<file path="src/rtl/cache_pkg.sv">
`default_nettype none
// ============================================================================
//  cache_pkg
//  Shared types, default widths and address helper for the cache fetch path.
//  Revision: 1.0
// ============================================================================
package cache_pkg;

    localparam int C_SIZE_BLOCK = 32;
    localparam int C_BIT_TOTAL  = 24;

    typedef enum logic [2:0] {
        ST_IDLE     = 3'd0,
        ST_LOOKUP   = 3'd1,
        ST_CHECK    = 3'd2,
        ST_MEM_REQ  = 3'd3,
        ST_MEM_WAIT = 3'd4,
        ST_FILL     = 3'd5,
        ST_RESP     = 3'd6
    } fetch_state_t;

    // Full-width byte address; callers truncate to their memory address width.
    function automatic logic [63:0] block_to_byte_addr(input logic [63:0] base,
                                                       input logic [63:0] idx,
                                                       input int unsigned block_bits);
        return base + idx * 64'(block_bits / 8);
    endfunction

endpackage
`default_nettype wire

</file>
<file path="src/rtl/cache_fetch_sat_counter.sv">
`default_nettype none
// ============================================================================
//  sat_counter
//  Event counter that sticks at all-ones instead of wrapping.
//  Revision: 1.0
// ============================================================================
module sat_counter #(
    parameter int WIDTH = 32
) (
    input  logic             clk,
    input  logic             rst_n,
    input  logic             inc,
    output logic [WIDTH-1:0] count
);

    always_ff @(posedge clk or negedge rst_n) begin
        if (!rst_n) begin
            count <= '0;
        end else if (inc && (count != {WIDTH{1'b1}})) begin
            count <= count + WIDTH'(1);
        end
    end

endmodule
`default_nettype wire

</file>
<file path="src/rtl/cache_fetch.sv">
`default_nettype none
// ============================================================================
//  cache_fetch
//  Read-miss controller: probes the cache, fetches misses over Avalon-MM,
//  fills the cache and returns the block; one request in flight.
//  Revision: 1.0
// ============================================================================
module cache_fetch
    import cache_pkg::*;
#(
    parameter int          SIZE_BLOCK   = C_SIZE_BLOCK,
    parameter int          BIT_TOTAL    = C_BIT_TOTAL,
    parameter logic [63:0] BASE_ADDR    = 64'h0,
    parameter int          BIT_MEM_ADDR = 32,
    parameter int          BIT_CNT      = 32
) (
    input  logic                    i_clk,
    input  logic                    i_rst,
    input  logic                    i_req_valid,
    output logic                    o_req_ready,
    input  logic [BIT_TOTAL-1:0]    i_req_addr,
    output logic                    o_rsp_valid,
    input  logic                    i_rsp_ready,
    output logic [SIZE_BLOCK-1:0]   o_rsp_data,
    output logic                    o_cache_en,
    output logic                    o_cache_wrt,
    output logic [BIT_TOTAL-1:0]    o_cache_addr,
    output logic [SIZE_BLOCK-1:0]   o_cache_data,
    input  logic [SIZE_BLOCK-1:0]   i_cache_data,
    input  logic                    i_cache_success,
    output logic                    o_mem_read,
    output logic [BIT_MEM_ADDR-1:0] o_mem_addr,
    input  logic                    i_mem_waitrequest,
    input  logic [SIZE_BLOCK-1:0]   i_mem_readdata,
    input  logic                    i_mem_readdatavalid,
    output logic [BIT_CNT-1:0]      o_hit_cnt,
    output logic [BIT_CNT-1:0]      o_miss_cnt
);

    fetch_state_t            r_state;
    logic [BIT_TOTAL-1:0]    r_addr;
    logic [SIZE_BLOCK-1:0]   r_data;
    logic                    r_cache_en;
    logic                    r_cache_wrt;
    logic                    r_mem_read;
    logic [BIT_MEM_ADDR-1:0] r_mem_addr;
    logic                    r_rsp_valid;
    logic                    w_hit_inc;
    logic                    w_miss_inc;

    assign w_hit_inc  = (r_state == ST_CHECK) &&  i_cache_success;
    assign w_miss_inc = (r_state == ST_CHECK) && !i_cache_success;

    always_ff @(posedge i_clk or negedge i_rst) begin
        if (!i_rst) begin
            r_state     <= ST_IDLE;
            r_addr      <= '0;
            r_data      <= '0;
            r_cache_en  <= 1'b0;
            r_cache_wrt <= 1'b0;
            r_mem_read  <= 1'b0;
            r_mem_addr  <= '0;
            r_rsp_valid <= 1'b0;
        end else begin
            case (r_state)
                ST_IDLE: begin
                    if (i_req_valid) begin
                        r_addr      <= i_req_addr;
                        r_mem_addr  <= BIT_MEM_ADDR'(block_to_byte_addr(
                                           BASE_ADDR, 64'(i_req_addr), SIZE_BLOCK));
                        r_cache_en  <= 1'b1;
                        r_cache_wrt <= 1'b0;
                        r_state     <= ST_LOOKUP;
                    end
                end
                ST_LOOKUP: begin
                    r_cache_en <= 1'b0;
                    r_state    <= ST_CHECK;
                end
                ST_CHECK: begin
                    if (i_cache_success) begin
                        r_data      <= i_cache_data;
                        r_rsp_valid <= 1'b1;
                        r_state     <= ST_RESP;
                    end else begin
                        r_mem_read <= 1'b1;
                        r_state    <= ST_MEM_REQ;
                    end
                end
                ST_MEM_REQ: begin
                    if (!i_mem_waitrequest) begin
                        r_mem_read <= 1'b0;
                        // Zero-latency memories may return data on the accept cycle.
                        if (i_mem_readdatavalid) begin
                            r_data      <= i_mem_readdata;
                            r_cache_en  <= 1'b1;
                            r_cache_wrt <= 1'b1;
                            r_state     <= ST_FILL;
                        end else begin
                            r_state <= ST_MEM_WAIT;
                        end
                    end
                end
                ST_MEM_WAIT: begin
                    if (i_mem_readdatavalid) begin
                        r_data      <= i_mem_readdata;
                        r_cache_en  <= 1'b1;
                        r_cache_wrt <= 1'b1;
                        r_state     <= ST_FILL;
                    end
                end
                ST_FILL: begin
                    r_cache_en  <= 1'b0;
                    r_cache_wrt <= 1'b0;
                    r_rsp_valid <= 1'b1;
                    r_state     <= ST_RESP;
                end
                ST_RESP: begin
                    if (i_rsp_ready) begin
                        r_rsp_valid <= 1'b0;
                        r_state     <= ST_IDLE;
                    end
                end
                default: begin
                    r_cache_en  <= 1'b0;
                    r_cache_wrt <= 1'b0;
                    r_mem_read  <= 1'b0;
                    r_rsp_valid <= 1'b0;
                    r_state     <= ST_IDLE;
                end
            endcase
        end
    end

    assign o_req_ready  = (r_state == ST_IDLE);
    assign o_rsp_valid  = r_rsp_valid;
    assign o_rsp_data   = r_data;
    assign o_cache_en   = r_cache_en;
    assign o_cache_wrt  = r_cache_wrt;
    assign o_cache_addr = r_addr;
    assign o_cache_data = r_data;
    assign o_mem_read   = r_mem_read;
    assign o_mem_addr   = r_mem_addr;

    sat_counter #(.WIDTH(BIT_CNT)) u_hit_cnt (
        .clk   (i_clk),
        .rst_n (i_rst),
        .inc   (w_hit_inc),
        .count (o_hit_cnt)
    );

    sat_counter #(.WIDTH(BIT_CNT)) u_miss_cnt (
        .clk   (i_clk),
        .rst_n (i_rst),
        .inc   (w_miss_inc),
        .count (o_miss_cnt)
    );

endmodule
`default_nettype wire

</file>
<file path="config.mk">
export PLATFORM = ihp-sg13g2
export DESIGN_NAME = cache_fetch
export DESIGN_NICKNAME = d
export VERILOG_FILES = /design/src/rtl/cache_pkg.sv /design/src/rtl/cache_fetch_sat_counter.sv /design/src/rtl/cache_fetch.sv
export SDC_FILE = /design/constraint.sdc
export NUM_CORES = 1
export LEC_CHECK = 0
export BUFFER_PORTS_ARGS = -buffer_cell sg13g2_buf_2
export CELL_PAD_IN_SITES_DETAIL_PLACEMENT = 0
export CELL_PAD_IN_SITES_GLOBAL_PLACEMENT = 1
export CORE_AREA = 22 22 269 149
export DETAILED_ROUTE_END_ITERATION = 8
export DIE_AREA = 0 0 291 171
export PLACE_DENSITY = 0.9
export RECOVER_POWER = 25
export SETUP_SLACK_MARGIN = 0.05
export SLEW_MARGIN = 20
export SYNTH_ARGS = -nofsm -noshare
export SYNTH_HDL_FRONTEND = slang
export SYNTH_HIERARCHICAL = 1
export SYNTH_SLANG_ARGS = --single-unit
</file>
<file path="constraint.sdc">
create_clock -name i_clk -period 3.8 [get_ports i_clk]
set_input_delay 0.76 -clock i_clk [delete_from_list [all_inputs] [get_ports i_clk]]
set_output_delay 0.76 -clock i_clk [all_outputs]
set_load 0.005 [all_outputs]
</file>
Yosys cells after proc, flatten, opt, wreduce, memory -nomap -nowiden
Cells that the tools add are included.
Cells by class
  add/subtract/negate cells: 2
  eq/ne operators: 14
  bitwise operators: 4
  muxes and demuxes: 25
  reduce and logical (&&, ||, !) cells: 18
Operator list (number)
  $mux 32: 3
  $pmux 32 s3: 1
  $add 32x1->32 const B: 2
  $ne 32x32->1 const B: 2
  $pmux 3 s7: 1
  $mux 3: 5
  $reduce_and 3->1: 5
  $ne 2x2->1 const B: 6
  $pmux 1 s4: 3
  $mux 1: 11
  $eq 3x3->1 const B: 3
  $eq 3x2->1 const B: 2
  $reduce_or 5->1: 1
  $logic_and 1x1->1: 4
  $not 1->1: 4
  $reduce_and 4->1: 1
  $reduce_or 4->1: 1
  $eq 3x1->1 const B: 1
  $logic_not 3->1: 1
  $pmux 1 s3: 1
  $reduce_bool 3->1: 1
  $reduce_or 3->1: 1
  $reduce_and 2->1: 1
  $reduce_or 2->1: 1
  $logic_not 1->1: 1
Word-level totals
  logic and storage cells: 72
  output and inout bits: 189
  bits in registers: 127
  input port bits: 95

Longest topological paths before layout
Gate-level depths: netlist of run 1.
  depth after elaboration: 4
  gate-level depth with buffers: 9

Hierarchy
Netlist of run 1, hierarchy kept.
By module, submodules not included
  cache_fetch: cells each 436, area each 7355.5 um2, seq. area each 3086.3 um2, instances 1
  sat_counter: cells each 150, area each 2794.1 um2, seq. area each 1567.6 um2, instances 2

Worst setup path before layout of run 1
No wires, ideal clock.
  path kind: in2reg
  start point: input port i_cache_success
  end point: register u_hit_cnt.count[30]
  setup slack: 1794 ps
  path buffers: 0
  stages: 7
  data arrival time: 1887 ps
  cells stage by stage: inv_1 > nor3_1 > and4_1 > nand2_1 > nor3_2 > nand4_1 > mux2_1
Between the ends
  cells in the longest elaborated chain, start to end: 2
Ends and longest elaborated chain
  from (decl): line cache_fetch.sv:30  | input logic i_cache_success,
  $logic_and 1x1->1: line cache_fetch.sv:51  | assign w_hit_inc = (r_state == ST_CHECK) && i_cache_success;
  named net w_hit_inc: line cache_fetch.sv:48  | logic w_hit_inc;
  $logic_and 1x1->1: line cache_fetch_sat_counter.sv:19  | end else if (inc && (count != {WIDTH{1'b1}})) begin
  to (signal assigned): line cache_fetch_sat_counter.sv:20  | count <= count + WIDTH'(1);
  to (decl): line cache_fetch_sat_counter.sv:13  | output logic [WIDTH-1:0] count
The timed path passes the listed nets, and every way through them passes these cells.
A chain may end at the register's enable or synchronous reset.

Worst setup path in the final report of run 1
  start point: register r_state[0]
  end point: output port o_req_ready
Between the ends
  cells in the longest elaborated chain, start to end: 1
Ends and longest elaborated chain
  from (decl): line cache_fetch.sv:40  | fetch_state_t r_state;
  from (signal assigned): line cache_fetch.sv:56  | r_state <= ST_IDLE;
  from (signal assigned): line cache_fetch.sv:73  | r_state <= ST_LOOKUP;
  from (signal assigned): line cache_fetch.sv:78  | r_state <= ST_CHECK;
  $logic_not 3->1: line cache_fetch.sv:135  | assign o_req_ready = (r_state == ST_IDLE);
  to (decl): line cache_fetch.sv:20  | output logic o_req_ready,
No other way between the ends.

==> summary.md, run 1 <==
| Metric | Value |
|---|---|
| Post-CTS Setup Bufs | 0 |
| Worst vdd ir | approximately 4.9 mV |
| Row cnt | 33 |
| Worst setup margin | 1.59 ns |
| Synth Flop Type | dfrbpq_1 |
| Buf/Inv on CP | 4 |
| Synth warn | 5 |
| Vias | a little over 6000 |
| Die H | ~170 µm |
| RePlAce Congestion | around 0.65 |
| Power per Cell Area | 365 mW/mm² |
| I/O pins | ~280 |
| Mapped Area | 0.0129 mm² |
| Hold_ws | 0.294 ns |
| Hold WC Path Type | register to register |
| Max incr delay on CP | around 0.24 ns |
| Sw Pwr | roughly 1.5 mW |
| Synth top area cells | dfrbpq_1 (48%), mux2_1 (15%), buf_1 (3.8%) |
| DPL Wire Length | 26.5 mm |
| Avg Synthesized Cell Area | roughly 18 µm² |
| CTS sink count | between 100 and 150 |
| Initial antenna violation count | 0 |
| Final ANT Viol Nets | 0 |
| Residual DRC | 0 |
| Global-route wire length before repair | ~50 mm |
| Slew HR | 0.794 |
| Crit path max fanout | 8 |
| Post_cts resized | 0 |
| Sequential area share after synthesis | 0.481 |
| Ant diodes | 0 |
| Fraction of layout instances using a drive strength above 1 | 0.326 |
| Sw Share | 0.254 |
| Initial Utilization | 0.421 |
| Data arrival, critical path | roughly 1.5 ns |
| Clk network pwr share | 0.292 |
| Commonest cells post-synth | dfrbpq_1 (127), mux2_1 (104), buf_1 (67), nor2_1 (58), inv_1 (52) |
| CTS tree | built |
| Sequential share of power | 0.422 |
| FF+latch count, synth | 127 |
| Dpl ws | 1.29 ns |
| Avg WL per Cell | between 30 and 40 µm |
| DIE AREA | between 0.04 and 0.05 mm² |
| FILL cells | 1692 |
| CP endpoint kind | output port |
| Cells after Synth | roughly 740 |
| Final min period | 2.21 ns |
| GRT overflow | 0 |
| RSZ-0062 raised after global routing | no |
| Max Root-Sink Buffers | 3 |
| WS Path Type | register to output port |
| Final setup violation count | 0 |
| TritonCTS buffer count | slightly below 50 |
| Cell count of the worst hold path | 2 |
| Tapcell Cnt | 0 |
| I/O Buffers | roughly 280 |
| Clk_skew | 0.0100 ns |
| Drt total wl | roughly 33 mm |
| Leakage power | 1010 nW |
| DR pass1 iterations | 4 |
| Failing checks | max-fanout violations |
| Maxcap violations | 0 |
| Worst-case reg-to-reg path depth | 8 |
| H-tree depth | 5 |
| CP Depth | 6 |
| Placed inst area | around 0.015 mm² |
| Endpoints failing hold | 0 |
| Critical path, cell by cell | buf_1, buf_1, or2_1, buf_1, nor2_1, buf_2 |
| Largest net degree at the start of global routing | 17 |
| Int Pwr | around 4.5 mW |
| Comb power frac | 0.285 |
| Fmax | 453 MHz |
| Nets | approximately 1100 |
| Die X | ~290 µm |
| Worst setup SP type | register |
| Initial DRC Count | 239 |
| Period utilization | 0.580 |
| Slew of the pin with the lowest slew margin | about 0.52 ns |
| Clock Pin Slew Worst Setup and Hold Paths | approximately 0.020 ns |
| Top-count cell post-synth | dfrbpq_1 |
| Avg Vias per Cell | approximately 6 |
| Slew Viols, Final | 0 |
| Top cell by count, worst path | buf_1 |
| Worst skew pair latency | 0.36 ns |
| Crit path max-delay family | buffers and inverters |
| CP max stage cell | buf_1 |
| Status | finished, violations left |
| Pins over their fanout limit | 1 |
| Clock Root Buffer | buf_8 |
| Finished Cell Area | between 0.015 and 0.02 mm² |
| Total negative slack | 0 ns |
| Total Routing Usage GR | 0.0863 |
| Area leader, netlist | dfrbpq_1 |
| Area share of the largest cell type after synthesis | 0.481 |
| Unique masters post-synth | 39 |
| Area Overhead vs Synth | 27.2% |
| Vias in the first global route | around 6700 |
| Critical Path RT | 3.04 ns |
| Hold_buf cts | 0 |
| Area of the core | 0.0308 mm² |
==> worst register-to-register path, stage by stage (launching register included) <==
cell      delay [ns]
dfrbpq_1        0.24
inv_4           0.09
nand2_2         0.09
nor3_1          0.42
and4_1          0.28
and2_1          0.14
nand4_1         0.23
nor4_1          0.26
xor2_1          0.18
==> kinds of logic (layout without fill, tap and decap cells) <==
family                    Yosys count  in the layout  share of synthesized area
and+or+nand+nor                   242            242                      0.170
AOI/OAI and AO/OA                  78             78                     0.0697
DFF                               127            127                      0.481
xor gates and xnor gates           30             30                     0.0336
muxes                             104            104                      0.146
buffers and inverters             154            442                     0.0995
other                               1              8                   0.000561
==> placed cells by master (no fill, tap or decap), types with 6 or more instances in the layout <==
cell / synthesis / routed
a21oi_1: 23 / 23
a221oi_1: 33 / 33
and2_1: 6 / 6
and4_1: 8 / 8
buf_1: 67 / 66
buf_16: 1 / 16
buf_2: 15 / 272
buf_8: 8 / 33
dfrbpq_1: 127 / 127
inv_1: 52 / 53
mux2_1: 104 / 104
nand2_1: 39 / 39
nand3_1: 29 / 29
nand4_1: 16 / 16
nor2_1: 58 / 58
nor3_1: 45 / 45
nor4_1: 10 / 10
o21ai_1: 16 / 16
tielo: 1 / 8
xnor2_1: 20 / 20
xor2_1: 10 / 10
==> registers in the layout, indices dropped and copies added, names as in the netlist <==
name	flops
o_rsp_valid	1
o_cache_en	1
u_hit_cnt/count	32
o_cache_wrt	1
r_state	3
u_miss_cnt/count	32
o_cache_addr	24
o_mem_read	1
o_cache_data	32
==> stage by stage <==
step | cells | util | power (mW)
after floorplan | 743 | - | 3.66
after global placement | 981 | 0.486 | 4.25
after detailed placement | 981 | 0.486 | 4.28
after CTS | 1031 | 0.535 | 6.05
after global routing | 1031 | 0.535 | 6.30
final | 1031 | 0.535 | 6.02
==> layer usage <==
layer   vias up  wire length [µm]  track usage
Metal1     3197                 -            -
Metal2     2896             16700        0.202
Metal3       61             15700        0.149
Metal4        2               333            0
Metal5        -                 3            0
==> power by group through the flow <==
stage | registers (mW) | clock network, mW | logic [mW]
after detailed placement | 2.56 | 0 | 1.72
final | 2.54 | 1.76 | 1.72
after global placement | 2.55 | 0 | 1.70
after floorplan | 2.50 | 0 | 1.16
after CTS | 2.55 | 1.77 | 1.73
after global routing | 2.58 | 1.84 | 1.88
==> path summary, 6_finish.rpt <==
check,slack [ns],end,startpoint
setup / recovery,1.59,o_req_ready,r_state[0]
hold / removal,0.29,u_miss_cnt/count[22],u_miss_cnt/count[22]
setup reg to reg,1.76,u_hit_cnt/count[20],r_state[2]
hold reg to reg,0.29,u_miss_cnt/count[22],u_miss_cnt/count[22]
max in group asynchronous,2.21,o_cache_data[30],i_rst
min in group asynchronous,0.90,u_hit_cnt/count[24],i_rst
==> final cells by class <==
class | count | area, µm² | area share
clock inverter | 1 | 5.44 | 0.000331
timing repair buffer | 338 | 2950 | 0.179
tie | 8 | 58.1 | 0.00353
clock buffer | 49 | 1500 | 0.0914
inverter | 54 | 301 | 0.0183
sequential | 127 | 6220 | 0.378
multi-input combinational | 454 | 5430 | 0.330
Power figures use the tool's default switching activity.
==> run 2, diff against run 1 <==
--- a/config.mk
+++ b/config.mk
@@ -8,10 +8,10 @@
 export BUFFER_PORTS_ARGS = -buffer_cell sg13g2_buf_2
 export CELL_PAD_IN_SITES_DETAIL_PLACEMENT = 0
 export CELL_PAD_IN_SITES_GLOBAL_PLACEMENT = 1
-export CORE_AREA = 22 22 269 149
+export CORE_AREA = 22 22 278 154
 export DETAILED_ROUTE_END_ITERATION = 8
-export DIE_AREA = 0 0 291 171
-export PLACE_DENSITY = 0.9
+export DIE_AREA = 0 0 300 176
+export PLACE_DENSITY = 0.84
 export RECOVER_POWER = 25
 export SETUP_SLACK_MARGIN = 0.05
 export SLEW_MARGIN = 20
==> constraint.sdc (replaced) <==
create_clock -name i_clk -period 2.2 [get_ports i_clk]
set_input_delay 0.44 -clock i_clk [delete_from_list [all_inputs] [get_ports i_clk]]
set_output_delay 0.44 -clock i_clk [all_outputs]
set_load 0.005 [all_outputs]
==> run 2 against run 1 <==
  * The run still ends with max-fanout violations unresolved
  * Sequential share of layout area decreased by 0.14 points
  * Non-clock buffer count grew 5
  * First-iteration DRC count increased by 15%
  * Cell count up 0.48%
  * Sequential cell count is the same
  * Total power rose by 73%
  * Utilization fell by 3.2 points
  * Clock power grew 72%
  * Die area up 6.1%
==> summary.md, run 2 (synthesized netlist as in run 1, its figures left out) <==
| Metric | Value |
|---|---|
| DIE AREA | 0.0528 mm² (was 0.0498 mm²) |
| Hold WC Path Type | input port to register (was register to register) |
| H-tree depth | 5 (unchanged) |
| Sw Share | 0.254 (about the same) |
| Die H | 176 µm (was 171 µm) |
| Tot Pwr | 10.4 mW (was 6.02 mW) |
| Endpoints failing hold | 0 (unchanged) |
| Int Pwr | 7.78 mW (was 4.49 mW) |
| Avg Vias per Cell | 6.01 (was 5.97) |
| CTS sink count | 127 (unchanged) |
| Comb power frac | 0.287 (was 0.285) |
| I/O Buffers | 275 (unchanged) |
| Clk network pwr share | 0.291 (was 0.292) |
| Final ANT Viol Nets | 0 (unchanged) |
| Hold_buf cts | 0 (unchanged) |
| WS Path Type | register to register (was register to output port) |
| Sw Pwr | 2.65 mW (was 1.53 mW) |
| Leakage power | 1140 nW (was 1010 nW) |
| Final Util | 0.503 (was 0.535) |
| Dpl ws | 0.325 ns (was 1.29 ns) |
| DR pass1 iterations | 4 (unchanged) |
| Largest net degree at the start of global routing | 17 (unchanged) |
| DPL Wire Length | 27.0 mm (was 26.5 mm) |
| Data arrival, critical path | 1.96 ns (was 1.45 ns) |
| Area Overhead vs Synth | 27.7% (was 27.2%) |
| FILL cells | 1866 (was 1692) |
| Clock Pin Slew Worst Setup and Hold Paths | 0.03 ns (was 0.02 ns) |
| Maxcap violations | 0 (unchanged) |
| Post_cts resized | 0 (unchanged) |
| Slew of the pin with the lowest slew margin | 0.632 ns (was 0.516 ns) |
| Initial Utilization | 0.394 (was 0.421) |
| Drt total wl | 33.4 mm (was 32.7 mm) |
| Clk_skew | 0.00983 ns (was 0.0100 ns) |
| TritonCTS buffer count | 49 (unchanged) |
| Slew HR | 0.748 (was 0.794) |
| Critical Path RT | 2.45 ns (was 3.04 ns) |
| Worst setup SP type | register (unchanged) |
| Row cnt | 34 (was 33) |
| Clock Root Buffer | buf_8 (unchanged) |
| Slew Viols, Final | 0 (unchanged) |
| Residual DRC | 0 (unchanged) |
| RePlAce Congestion | 0.605 (was 0.645) |
| Worst skew pair latency | 0.37 ns (was 0.36 ns) |
| Status | finished, violations left (unchanged) |
| Fraction of layout instances using a drive strength above 1 | 0.330 (was 0.326) |
| Register area | 0.00622 mm² (unchanged) |
| Ant diodes | 0 (unchanged) |
| Post-CTS Setup Bufs | 0 (unchanged) |
| Final setup violation count | 0 (unchanged) |
| Area taken by multi-input logic gates | 0.00543 mm² (unchanged) |
| Period utilization | 0.778 |
| GRT overflow | 0 (unchanged) |
| Crit path max fanout | 8 (unchanged) |
| Vias in the first global route | 6615 (was 6699) |
| Total negative slack | 0 ns (unchanged) |
| Pins over their fanout limit | 1 (unchanged) |
| Initial antenna violation count | 0 (unchanged) |
| Vias | 6229 (was 6156) |
| Worst vdd ir | 5.70 mV (was 4.94 mV) |
| Area of the core | 0.0329 mm² (was 0.0308 mm²) |
| Avg WL per Cell | 32.3 µm (was 31.7 µm) |
| Commonest non-fill, non-tap cells in the layout | buf_2 (277), dfrbpq_1 (127), mux2_1 (104) (was buf_2 (272), dfrbpq_1 (127), mux2_1 (104)) |
| Initial DRC Count | 276 (was 239) |
| Most common cell after layout, fill and taps aside | buf_2 (unchanged) |
| Tapcell Cnt | 0 (unchanged) |
| Power per Cell Area | 631 mW/mm² (was 365 mW/mm²) |
| Sequential share of power | 0.422 (about the same) |
| Failing checks | max-fanout violations (unchanged) |
| RSZ-0062 raised after global routing | no (unchanged) |
| Global-route wire length before repair | 49.6 mm (was 49.5 mm) |
| Nets | 1132 (was 1127) |
| Total Routing Usage GR | 0.0818 (was 0.0863) |
| Max Root-Sink Buffers | 3 (unchanged) |
| Final min period | approximately 1.7 ns |
| CTS tree | built (unchanged) |
| Fmax | between 500 and 600 MHz |
| Worst setup margin | 0.489 ns (was 1.59 ns) |
| CP endpoint kind | register (was output port) |
| Die X | 300 µm (was 291 µm) |
| I/O pins | 284 (unchanged) |
## run 2: area by class of cell
cell class              instances  area share
inverters                      54      0.0182
flip-flops and latches        127       0.376
clock buffers                  49      0.0910
repair buffers                343       0.182
tie cells                       8     0.00351
clock inverters                 1    0.000329
multi-input cells             454       0.328
## run 2: per-stage QoR
step / hold slack (ns) / cells / area [µm²]
after floorplan: 0.279 / 743 / 13000
after global placement: 0.292 / 986 / 15000
after detailed placement: 0.291 / 986 / 15000
after CTS: 0.216 / 1036 / 16500
after global routing: 0.225 / 1036 / 16500
final: 0.269 / 1036 / 16500
## run 2: final timing paths
| check | slack (ns) | endpoint | cells after the start | from |
|---|---|---|---|---|
| max | 0.49 | o_cache_data[13] | 8 | r_state[2] |
| min | 0.27 | o_cache_addr[20] | 2 | i_req_addr[20] |
| max reg2reg | 0.49 | o_cache_data[13] | 8 | r_state[2] |
| min reg2reg | 0.30 | u_hit_cnt/count[5] | 1 | u_hit_cnt/count[5] |
| max in group asynchronous | 0.98 | o_cache_addr[20] | 4 | i_rst |
| min in group asynchronous | 0.46 | u_miss_cnt/count[16] | 1 | i_rst |
## run 2: critical path: stages (launching register included)
cell      delay [ns]
dfrbpq_1        0.28
buf_1           0.20
buf_1           0.20
buf_1           0.22
buf_1           0.22
nor2_1          0.08
mux2_1          0.13
a221oi_1        0.15
mux2_1          0.12
## run 2: layer usage
layer   vias up  GRT usage  wire (µm)
Metal1     3213          -          -
Metal2     2948      0.191      17000
Metal3       68      0.141      16100
Metal4        0          0        310
Metal5        -          0          0
## run 2: power by group through the flow
stage	sequential (mW)	combinational [mW]	clock [mW]
after global routing	4.47	3.25	3.18
after global placement	4.42	2.96	0
after CTS	4.41	3.01	3.07
final	4.40	2.99	3.03
after floorplan	4.31	2.01	0
after detailed placement	4.43	2.99	0
==> run 3, diff against run 2 <==
--- a/config.mk
+++ b/config.mk
@@ -8,10 +8,10 @@
 export BUFFER_PORTS_ARGS = -buffer_cell sg13g2_buf_2
 export CELL_PAD_IN_SITES_DETAIL_PLACEMENT = 0
 export CELL_PAD_IN_SITES_GLOBAL_PLACEMENT = 1
-export CORE_AREA = 22 22 278 154
+export CORE_AREA = 22 22 292 161
 export DETAILED_ROUTE_END_ITERATION = 8
-export DIE_AREA = 0 0 300 176
-export PLACE_DENSITY = 0.84
+export DIE_AREA = 0 0 314 183
+export PLACE_DENSITY = 0.8
 export RECOVER_POWER = 25
 export SETUP_SLACK_MARGIN = 0.05
 export SLEW_MARGIN = 20
==> constraint.sdc (replaced) <==
create_clock -name i_clk -period 1.5 [get_ports i_clk]
set_input_delay 0.3 -clock i_clk [delete_from_list [all_inputs] [get_ports i_clk]]
set_output_delay 0.3 -clock i_clk [all_outputs]
set_load 0.005 [all_outputs]
==> run 3 against run 2 <==
  * The run still ends with max-fanout violations unresolved
  * Combinational power increased by 61%
  * Setup slack worse by 0.37 ns
  * Cell area grew 4.5%
  * Non-clock buffer count rose by 69
  * Clock skew decreased by 0.0016 ns
  * Via count up 4.1%
  * Clock power up 47%
  * Register-to-register slack worse by 0.37 ns
  * Sequential power grew 46%
  * First-iteration DRC count is 12% lower
  * Sequential share of layout area fell by 1.6 points
==> summary.md, run 3 (synthesized netlist as in run 1, its figures left out) <==
| Metric | Value |
|---|---|
| Status | finished, violations left (unchanged) |
| Failing checks | max-fanout violations (unchanged) |
| I/O pins | 284 (unchanged) |
| Clock Pin Slew Worst Setup and Hold Paths | 0.03 ns (about the same) |
| Worst setup SP type | register (unchanged) |
| Period utilization | 0.923 (was 0.778) |
| RSZ-0062 raised after global routing | yes (was no) |
| Final ANT Viol Nets | 0 (unchanged) |
| Endpoints failing hold | 0 (unchanged) |
| Critical path, cell by cell | inv_4, nand2_2, nor3_2, and4_1, nand2_2, buf_1, nor3_1, nand3_1, mux2_1 (was buf_1, buf_1, buf_1, buf_1, nor2_1, mux2_1, a221oi_1, mux2_1) |
| Ant diodes | 0 (unchanged) |
| Worst-case reg-to-reg path depth | 9 (was 8) |
| Largest net degree at the start of global routing | 17 (unchanged) |
| Area taken by multi-input logic gates | 0.00551 mm² (was 0.00543 mm²) |
| Routed wl Metal3 | 17.6 mm (was 16.1 mm) |
| Sw Pwr | 3.98 mW (was 2.65 mW) |
| Total Routing Usage GR | 0.0779 (was 0.0818) |
| Max Root-Sink Buffers | 3 (unchanged) |
| Fraction of layout instances using a drive strength above 1 | 0.348 (was 0.330) |
| Reg-to-Reg Start | r_state[2] (unchanged) |
| Sw Share | 0.254 (about the same) |
| CP endpoint kind | register (unchanged) |
| RePlAce Congestion | 0.596 (was 0.605) |
| Residual DRC | 0 (unchanged) |
| FILL cells | 2147 (was 1866) |
| Total negative slack | 0 ns (unchanged) |
| Slew Viols, Final | 0 (unchanged) |
| Slew HR | 0.893 (was 0.748) |
| Top cell by count, worst path | nand2_2 (was buf_1) |
| Row cnt | 36 (was 34) |
| Critical Path Start | r_state[2] (unchanged) |
| Vias in the first global route | 7091 (was 6615) |
| CP max stage cell | dfrbpq_2 (was dfrbpq_1) |
| Reg2reg end | u_hit_cnt/count[27] (was o_cache_data[13]) |
| Final Util | 0.471 (was 0.503) |
| Most common cell after layout, fill and taps aside | buf_2 (unchanged) |
| I/O Buffers | 275 (unchanged) |
| Nets | 1201 (was 1132) |
| Clock Root Buffer | buf_8 (unchanged) |
| Tapcell Cnt | 0 (unchanged) |
| Leakage power | 1340 nW (was 1140 nW) |
| Initial DRC Count | 242 (was 276) |
| Avg Vias per Cell | 5.87 (was 6.01) |
| Max incr delay on CP | 0.19 ns (was 0.28 ns) |
| Area of the core | 0.0367 mm² (was 0.0329 mm²) |
| Pins over their fanout limit | 1 (unchanged) |
| Global-route wire length before repair | 51.9 mm (was 49.6 mm) |
| DIE AREA | 0.0575 mm² (was 0.0528 mm²) |
| Metal4 WL post-DR | 372 µm (was 310 µm) |
| Hold_ws | 0.124 ns (was 0.269 ns) |
| Reg2reg setup slack | 0.12 ns (was 0.49 ns) |
| Area Overhead vs Synth | 33.5% (was 27.7%) |
| GRT overflow | 0 (unchanged) |
| Drt total wl | 34.7 mm (was 33.4 mm) |
| Register area | 0.00623 mm² (was 0.00622 mm²) |
| Commonest non-fill, non-tap cells in the layout | buf_2 (291), dfrbpq_1 (124), buf_1 (107) (was buf_2 (277), dfrbpq_1 (127), mux2_1 (104)) |
| DPL Wire Length | 28.1 mm (was 27.0 mm) |
| Final setup violation count | 0 (unchanged) |
| Final min period | 1.38 ns (was 1.71 ns) |
| Die H | 183 µm (was 176 µm) |
| Initial antenna violation count | 0 (unchanged) |
| CTS tree | built (unchanged) |
| Worst vdd ir | 19.7 mV (was 5.70 mV) |
| Die X | 314 µm (was 300 µm) |
| Data arrival, critical path | 1.63 ns (was 1.96 ns) |
| CP Capture Point | u_hit_cnt/count[27] (was o_cache_data[13]) |
| Comb power frac | 0.307 (was 0.287) |
| TritonCTS buffer count | 49 (unchanged) |
| Crit path max fanout | 3 (was 8) |
| Power per Cell Area | 908 mW/mm² (was 631 mW/mm²) |
| Vias | 6482 (was 6229) |
| WS Path Type | register to register (unchanged) |
| Hold_buf cts | 0 (unchanged) |
| CTS sink count | 127 (unchanged) |
| Fmax | 722 MHz (was 585 MHz) |
| H-tree depth | 5 (unchanged) |
| Hold WC Path Type | input port to register (unchanged) |
| Cell count of the worst hold path | 2 (unchanged) |
| Maxcap violations | 0 (unchanged) |
| Worst skew pair latency | 0.37 ns (about the same) |
| Sequential share of power | 0.410 (was 0.422) |
| Metal2 Wirelength | 16.7 mm (was 17.0 mm) |
| Critical Path RT | 1.75 ns (was 2.45 ns) |
| Clk_skew | 0.00820 ns (was 0.00983 ns) |
| Slew of the pin with the lowest slew margin | 0.268 ns (was 0.632 ns) |
| Int Pwr | 11.7 mW (was 7.78 mW) |
| Clk network pwr share | 0.284 (was 0.291) |
| DR pass1 iterations | 5 (was 4) |
| Initial Utilization | 0.353 (was 0.394) |
| Avg WL per Cell | 31.4 µm (was 32.3 µm) |
run 3: final cells by class:
class                           instances  share of cell area
Clock inverter                          1            0.000315
Tie cell                                8             0.00336
Timing Repair Buffer                  412               0.213
Clock buffer                           49              0.0871
Multi-Input combinational cell        454               0.319
Inverter                               54              0.0174
Sequential cell                       127               0.360
run 3: stage by stage:
step / instances / area, µm² / total power [mW] / worst slack, ns
floorplan: 743 / 13100 / 9.30 / 0.0501
global placement: 1036 / 15500 / 11.1 / 0.0118
detailed placement: 1037 / 15500 / 11.1 / -0.0331
CTS: 1094 / 17200 / 15.7 / 0.0581
global route: 1105 / 17300 / 16.4 / -0.0290
finish: 1105 / 17300 / 15.7 / 0.115
run 3: how the worst min path moves through the flow:
stage	from	to	slack, ns
floorplan	u_hit_cnt/count[22]	u_hit_cnt/count[22]	0.28
global placement	o_mem_read	o_mem_read	0.29
detailed placement	o_mem_read	o_mem_read	0.29
CTS	i_req_addr[2]	o_cache_addr[2]	0.09
global route	i_req_addr[2]	o_cache_addr[2]	0.09
finish	i_req_addr[12]	o_cache_addr[12]	0.12
run 3: per-layer routing:
metal / up-vias / track usage / share of wire
Metal3: 84 / 0.144 / 0.51
Metal1: 3354 / - / -
Metal5: - / 0 / 0
Metal2: 3044 / 0.169 / 0.48
Metal4: 0 / 0.00120 / 0.011
run 3: timing repair:
action | CTS | global route
pin swaps | 1 | 11
endpoints found under the setup margin | 1 | 32
setup buffers | 7 | 13
gates resized for setup | 12 | 12
run 3: critical path, delay by kind of cell, from the launching register on:
| family | cells | cell delay (ns) |
|---|---|---|
| buf+inv | 2 | 0.15 |
| flops | 1 | 0.19 |
| simple gates | 6 | 0.78 |
| mux | 1 | 0.15 |
run 3: power by group through the flow:
stage          registers, mW  logic (mW)  clock network [mW]
2_1_floorplan           6.32        2.98                   0
5_1_grt                 6.52        5.22                4.68
4_1_cts                 6.44        4.79                4.50
3_5_place_dp            6.47        4.65                   0
6_report                6.43        4.81                4.45
3_3_place_gp            6.44        4.62                   0
